===== src/rtl/corr_window_engine.sv =====
// Window correlation engine: sums frame*template over a T_W x T_H window
// anchored at (iX,iY). Frame and template are read from synchronous RAMs.
module corr_window_engine #(
    parameter int H_RES   = 640,
    parameter int V_RES   = 480,
    parameter int T_W     = 32,
    parameter int T_H     = 32,
    parameter int ADDR_W  = 20,
    parameter int TADDR_W = 10
) (
    input  logic               iCLK,
    input  logic               iRST_N,
    input  logic               iStart,
    input  logic [12:0]        iX,
    input  logic [12:0]        iY,
    output logic [ADDR_W-1:0]  oFrameAddr,
    output logic               oFrameRd,
    input  logic [7:0]         iFramePixel,
    output logic [TADDR_W-1:0] oTmplAddr,
    input  logic [7:0]         iTmplPixel,
    output logic               oBusy,
    output logic               oCorrFinished,
    output logic [31:0]        oCorrValue
);

    localparam int TXW = (T_W > 1) ? $clog2(T_W) : 1;
    localparam int TYW = (T_H > 1) ? $clog2(T_H) : 1;

    typedef enum logic [1:0] {IDLE, RUN, DRAIN, DONE} state_t;

    state_t           state;
    logic [12:0]      xLatch;
    logic [12:0]      yLatch;
    logic [TXW-1:0]   tx;
    logic [TYW-1:0]   ty;
    logic             rdValid;
    logic             drainLast;
    logic [31:0]      acc;

    logic [12:0]      selX;
    logic [12:0]      selY;
    logic [TXW-1:0]   selTx;
    logic [TYW-1:0]   selTy;
    logic [TXW-1:0]   nextTx;
    logic [TYW-1:0]   nextTy;
    logic             lastSel;
    logic [31:0]      px;
    logic [31:0]      py;
    logic             inRange;
    logic [ADDR_W-1:0]  frameAddrNext;
    logic [TADDR_W-1:0] tmplAddrNext;
    logic [15:0]      product;
    logic [31:0]      accNext;

    // In IDLE the first address is issued straight from the start inputs so
    // element 0 appears the cycle after iStart is sampled.
    always_comb begin
        selX  = (state == IDLE) ? iX : xLatch;
        selY  = (state == IDLE) ? iY : yLatch;
        selTx = (state == IDLE) ? '0 : tx;
        selTy = (state == IDLE) ? '0 : ty;

        lastSel = (selTx == TXW'(T_W - 1)) && (selTy == TYW'(T_H - 1));
        if (selTx == TXW'(T_W - 1)) begin
            nextTx = '0;
            nextTy = selTy + 1'b1;
        end else begin
            nextTx = selTx + 1'b1;
            nextTy = selTy;
        end

        px      = 32'(selX) + 32'(selTx);
        py      = 32'(selY) + 32'(selTy);
        inRange = (px < 32'(H_RES)) && (py < 32'(V_RES));
        frameAddrNext = ADDR_W'(py * 32'(H_RES) + px);
        tmplAddrNext  = TADDR_W'(32'(selTy) * 32'(T_W) + 32'(selTx));

        product = iFramePixel * iTmplPixel;
        accNext = acc + (rdValid ? {16'h0000, product} : 32'h0);
    end

    always_ff @(posedge iCLK or negedge iRST_N) begin
        if (!iRST_N) begin
            state         <= IDLE;
            xLatch        <= '0;
            yLatch        <= '0;
            tx            <= '0;
            ty            <= '0;
            rdValid       <= 1'b0;
            drainLast     <= 1'b0;
            acc           <= '0;
            oFrameAddr    <= '0;
            oFrameRd      <= 1'b0;
            oTmplAddr     <= '0;
            oBusy         <= 1'b0;
            oCorrFinished <= 1'b0;
            oCorrValue    <= '0;
        end else begin
            rdValid <= oFrameRd;
            acc     <= accNext;
            case (state)
                IDLE: begin
                    oCorrFinished <= 1'b0;
                    if (iStart) begin
                        xLatch     <= iX;
                        yLatch     <= iY;
                        acc        <= '0;
                        oBusy      <= 1'b1;
                        oFrameRd   <= inRange;
                        oFrameAddr <= inRange ? frameAddrNext : '0;
                        oTmplAddr  <= tmplAddrNext;
                        tx         <= nextTx;
                        ty         <= nextTy;
                        state      <= lastSel ? DRAIN : RUN;
                    end
                end
                RUN: begin
                    oFrameRd   <= inRange;
                    oFrameAddr <= inRange ? frameAddrNext : '0;
                    oTmplAddr  <= tmplAddrNext;
                    tx         <= nextTx;
                    ty         <= nextTy;
                    if (lastSel) begin
                        state <= DRAIN;
                    end
                end
                // Two drain edges: one for the RAM read latency, one for the
                // final accumulate, which is folded into the result register.
                DRAIN: begin
                    oFrameRd   <= 1'b0;
                    oFrameAddr <= '0;
                    oTmplAddr  <= '0;
                    tx         <= '0;
                    ty         <= '0;
                    if (drainLast) begin
                        drainLast     <= 1'b0;
                        oCorrValue    <= accNext;
                        oCorrFinished <= 1'b1;
                        oBusy         <= 1'b0;
                        state         <= DONE;
                    end else begin
                        drainLast <= 1'b1;
                    end
                end
                DONE: begin
                    oCorrFinished <= 1'b0;
                    state         <= IDLE;
                end
                default: state <= IDLE;
            endcase
        end
    end

endmodule


===== config.mk =====
export PLATFORM = asap7
export DESIGN_NAME = corr_window_engine
export DESIGN_NICKNAME = d
export VERILOG_FILES = /design/src/rtl/corr_window_engine.sv
export SDC_FILE = /design/constraint.sdc
export NUM_CORES = 1
export LEC_CHECK = 0
export ABC_AREA = 1
export BUFFER_PORTS_ARGS = -buffer_cell BUFx3_ASAP7_75t_R
export CORE_MARGIN = 3
export CORE_UTILIZATION = 55
export CORNER = BC
export DETAILED_ROUTE_END_ITERATION = 8
export PLACE_DENSITY = 0.76
export SLEW_MARGIN = 20
export SYNTH_ARGS = -nofsm -noshare
export SYNTH_HDL_FRONTEND = slang
export SYNTH_SLANG_ARGS = --single-unit

===== constraint.sdc =====
# times in ps, capacitances in fF
create_clock -name iCLK -period 810 [get_ports iCLK]
set_input_delay 121.5 -clock iCLK [delete_from_list [all_inputs] [get_ports iCLK]]
set_output_delay 121.5 -clock iCLK [all_outputs]
set_load 0.5 [all_outputs]

# == Word level (Yosys, flattened, before mapping) ==
# Cells that the tools add are included.
# Widths: inputs -> output; s select.
# word_totals
register_bits,137
inputBits,45
# op_classes
add_sub_neg,7
n_mul,2
n_lt_le_gt_ge,2
n_eq_ne,8
n_mux,31
reduce_logical,13
# ops
op,n
$mux 32,2
$pmux 20 s3,1
$mux 20,2
$add 32x16->32,1
$mux 5,6
$pmux 10 s3,1
$pmux 5 s3,2
$add 13x5->14,2
$mux 13,2
$add 20x14->20,1
$mul 8x8->16,1
$mux 16,1
$lt 14x10->1 const B,1
$lt 14x9->1 const B,1
$mul 14x3->13 const B,1
$add 10x5->10,1
$add 5x1->5 const B,2
$eq 5x5->1 const B,2
$mux 10,1
$mux 2,4
$pmux 2 s4,1
$reduce_and 2->1,4
$ne 2x2->1 const B,3
$reduce_and 3->1,2
other kinds (10),18

# == Depth between registers and ports, before layout ==
# depth
ltp_word,8
depth_mapped,29

# == Least setup slack after synthesis ==
# Ideal clock, no wire load.
# synth_timing
path_type,input port to flip-flop
from,input iTmplPixel[3]
to,register oCorrValue[28]
setup_ps,15.2
arrival_ps,675.6
setup_slack_ps,119.2
cell_stages,25
n_path_buf,1
cell_sequence,BUFx2 -> NAND2x1 -> NOR2x1 -> FAx1 -> XOR2x2 -> FAx1 -> FAx1 -> INVx1 -> FAx1 -> AND3x1 -> NOR2x1 -> AND3x1 -> AOI211x1 -> FAx1 -> FAx1 -> OAI21x1 -> AOI21x1 -> OAI21x1 -> NAND3x1 -> AOI21x1 -> NAND3x1 -> AOI21x1 -> NAND2x2 -> XOR2x2 -> AOI21x1
# synth_via
elab_chain_cells,3
# synth_lines
element,line,rtl
"start, declared",20,"input logic [7:0] iTmplPixel,"
$mul 8x8->16,78,product = iFramePixel * iTmplPixel;
$mux 16,79,"accNext = acc + (rdValid ? {16'h0000, product} : 32'h0);"
$add 32x16->32,79,
"end signal, assigned",137,oCorrValue <= accNext;
"end, declared",23,output logic [31:0] oCorrValue
# No other way between the ends.
# A chain may end at the register's enable or synchronous reset.

# == Worst setup path in the final report ==
# layout_timing
from,input iTmplPixel[2]
to,register oCorrValue[30]
# The elaborated chain is that of the path after synthesis.

==> flow_summary.toml <==
[cts]
cts_setup_buffers = 0
cts_tree = "done"
cts_hold_buf = 0
root_buffer = "BUFx4"
cts_htree_levels = 4
numCtsBuffers = 17
clock_latency_ps = 64
cts.path.max_buffers = 2
cts_resized = 0
cts_sinks = 136
cts.clk_slew.worst_paths_ps = 14

[yosys]
netlist.area_leader.share_pct = 31.2
ys_seq_area_share_pct = 31.2
syn-cell-area_sq_um = 165
synth_cell_types = 50
yosys.cell_count.top_type = "INVx1"
synth_ff_type = "DFFASRHQNx1"
syn_avg_cell_area_sq_um = 0.126
synth_comb_area_leader = "simple AND/OR/NAND/NOR gates"
synthTopCellsByArea = "DFFASRHQNx1 (31%), NOR2x1 (9.5%), INVx1 (6.4%)"
async_reset_ff_share_pct = 100
synth_fa_ha_area_share_pct = 5.93
synth_compound_area_share_pct = 18.4
synthTopCellsByCount = "INVx1 (242), NOR2x1 (179), DFFASRHQNx1 (136)"
netlist_instances = 1314
synth_top_cell_by_area = "DFFASRHQNx1"
yosys_register_bits = 136
synth_xor_area_share_pct = 7.92
yosysWarningCount = 1
synth-simple-area-share_pct = 27.2

[floorplan]
die_area_sq_um = 544
dieWidth_microns = 23.3
rows = 63
die_h_microns = 23.3
core_sq_um = 294
io_pins = 110
start_util_pct = 56.2

[global_routing]
grt_max_degree = 83
grt_overflow = 0
grt_pass1_vias = 10463
grt_usage_pct = 7.27
grt_pass1_wl_mm = 5.19

[drt]
antenna_left = 0
first_pass_iters = 4
drt_first_iter_violations = 258
route.detailed.wl_per_inst_microns = 1.90
vias = 11141
wl_m4_microns = 391
wl_m3_mm = 1.54
route.detailed.drc = 0
wl_m2_mm = 1.15
routed_wl_mm = 3.18
via_per_inst = 6.66

[timing]
rsz0062_at_grt = "no"
worst_hold_slack_ps = 38.6
setup_tns_ps = 0
relSlewSlack_pct = 28.2
fmax_ghz = 1.50
drv_slew = 0
final.min_clock_period_ps = 666
tightest_slew_ps = 230
setup_viol = 0
finalHoldViolCount = 0
min_period_over_period_pct = 82.2
clock_skew_ps = 5.20

[final_layout]
multi_input_comb_area_sq_um = 98.2
antenna_cells = 0
seqCellArea_sq_um = 51.6
nNetsFinal = 1626
utilization_pct = 63.3
fill_cells = 1609
drive_gt1_share_pct = 24.6
area_delta_synth_final_pct = 12.8

[placed_design]
dp_hpwl_mm = 2.53
place.gp.congestion = 0.573
port_buffers = 108

[worst_setup_path]
critical_path.max_fanout = 9
cp-startpoint = "iTmplPixel[2]"
r2r_end = "oCorrValue[30]"
cp.arrival_ps = 710
crit_path_max_incr_delay_ps = 53
startpoint_type = "primary input"
r2r_start = "rdValid"
crit_type = "in2reg"
reg2reg_slack_ps = 250
path_delay_family = "adder cells"
reg2reg_depth = 23
critPathCapture = "oCorrValue[30]"
path_depth = 26
crit_required_ps = 854
slowest_stage = "FAx1"
crit_top_cell = "FAx1"
crit_buf_inv = 2
end_kind = "flop"

[run]
maxCapViolCount = 0

[pwr]
p_leak_nw = 106
vdd_drop_max_mv = 5.52
p_per_area_mw_per_mm2 = 11500

[status]
status = "completed"

[min_path]
whs_path_depth = 1
hp-class = "reg2reg"
[metal layers]
layer	GRT usage [%]	vias up	share of wire, %
M1	-	4297	-
M2	16.3	6140	36
M7	0	-	0
M5	1.86	0	3.1
M3	14.4	620	48
M6	0	0	0
M4	2.89	84	12
[registers in the layout (all words and copies together) (netlist names)]
signal and flops:
oFrameRd 1, xLatch 13, oFrameAddr 19, oTmplAddr 10, rdValid 1, oBusy 1, ty 5, drainLast 1
oCorrValue 32, yLatch 13, oCorrFinished 1, acc 32, state 2, tx 5
[cell type report]
| type | instances | share of cell area [%] |
|---|---|---|
| Clock inverter | 11 | 0.666 |
| Tap cell | 126 | 1.97 |
| Timing Repair Buffer | 112 | 5.40 |
| Multi-Input combinational cell | 877 | 52.7 |
| Clock buffer | 21 | 2.22 |
| Inverter | 254 | 6.09 |
| Tie cell | 137 | 3.22 |
| Sequential cell | 136 | 27.7 |
[kinds of logic (layout without fill, tap and decap cells)]
logic type,after synthesis,after routing
xor gates and xnor gates,81,81
other,2,137
AOI/OAI and AO/OA,282,282
adders and majority gates,49,49
DFF,136,136
and+or+nand+nor,465,465
buffers and inverters,299,398
[worst min path at each step]
stage / from / end / slack, ps
6_report: oFrameRd / rdValid / 39
3_3_place_gp: oFrameRd / rdValid / 39
3_5_place_dp: oFrameRd / rdValid / 39
4_1_cts: oFrameRd / rdValid / 39
2_1_floorplan: oFrameRd / rdValid / 34
5_1_grt: oFrameRd / rdValid / 42
[through the flow]
step           instance area [sq um]  power, mW  instances  worst slack (ps)
6_report                         186       2.14       1674               144
5_1_grt                          186       2.23       1674               117
4_1_cts                          186       2.15       1672               146
3_5_place_dp                     180       1.87       1640              86.3
3_3_place_gp                     180       1.86       1640              92.8
2_1_floorplan                    171       1.72       1449               119
[placed cells by master (no fill, tap or decap), drive strengths merged, types with 57 or more instances in the layout]
cell type	count
AND2	91
AO21	95
AOI21	57
BUF	133
DFFASRHQN	136
INV	264
NAND2	114
NOR2	187
OAI21	66
TIEHI	136
XOR2	65
[where the power goes]
part           leakage (nW)  switching, mW  internal, mW
clock network          4.73          0.117         0.152
logic                  87.0          0.888         0.619
registers              14.4         0.0516         0.309
No activity file was read; power rests on OpenSTA's default activity.
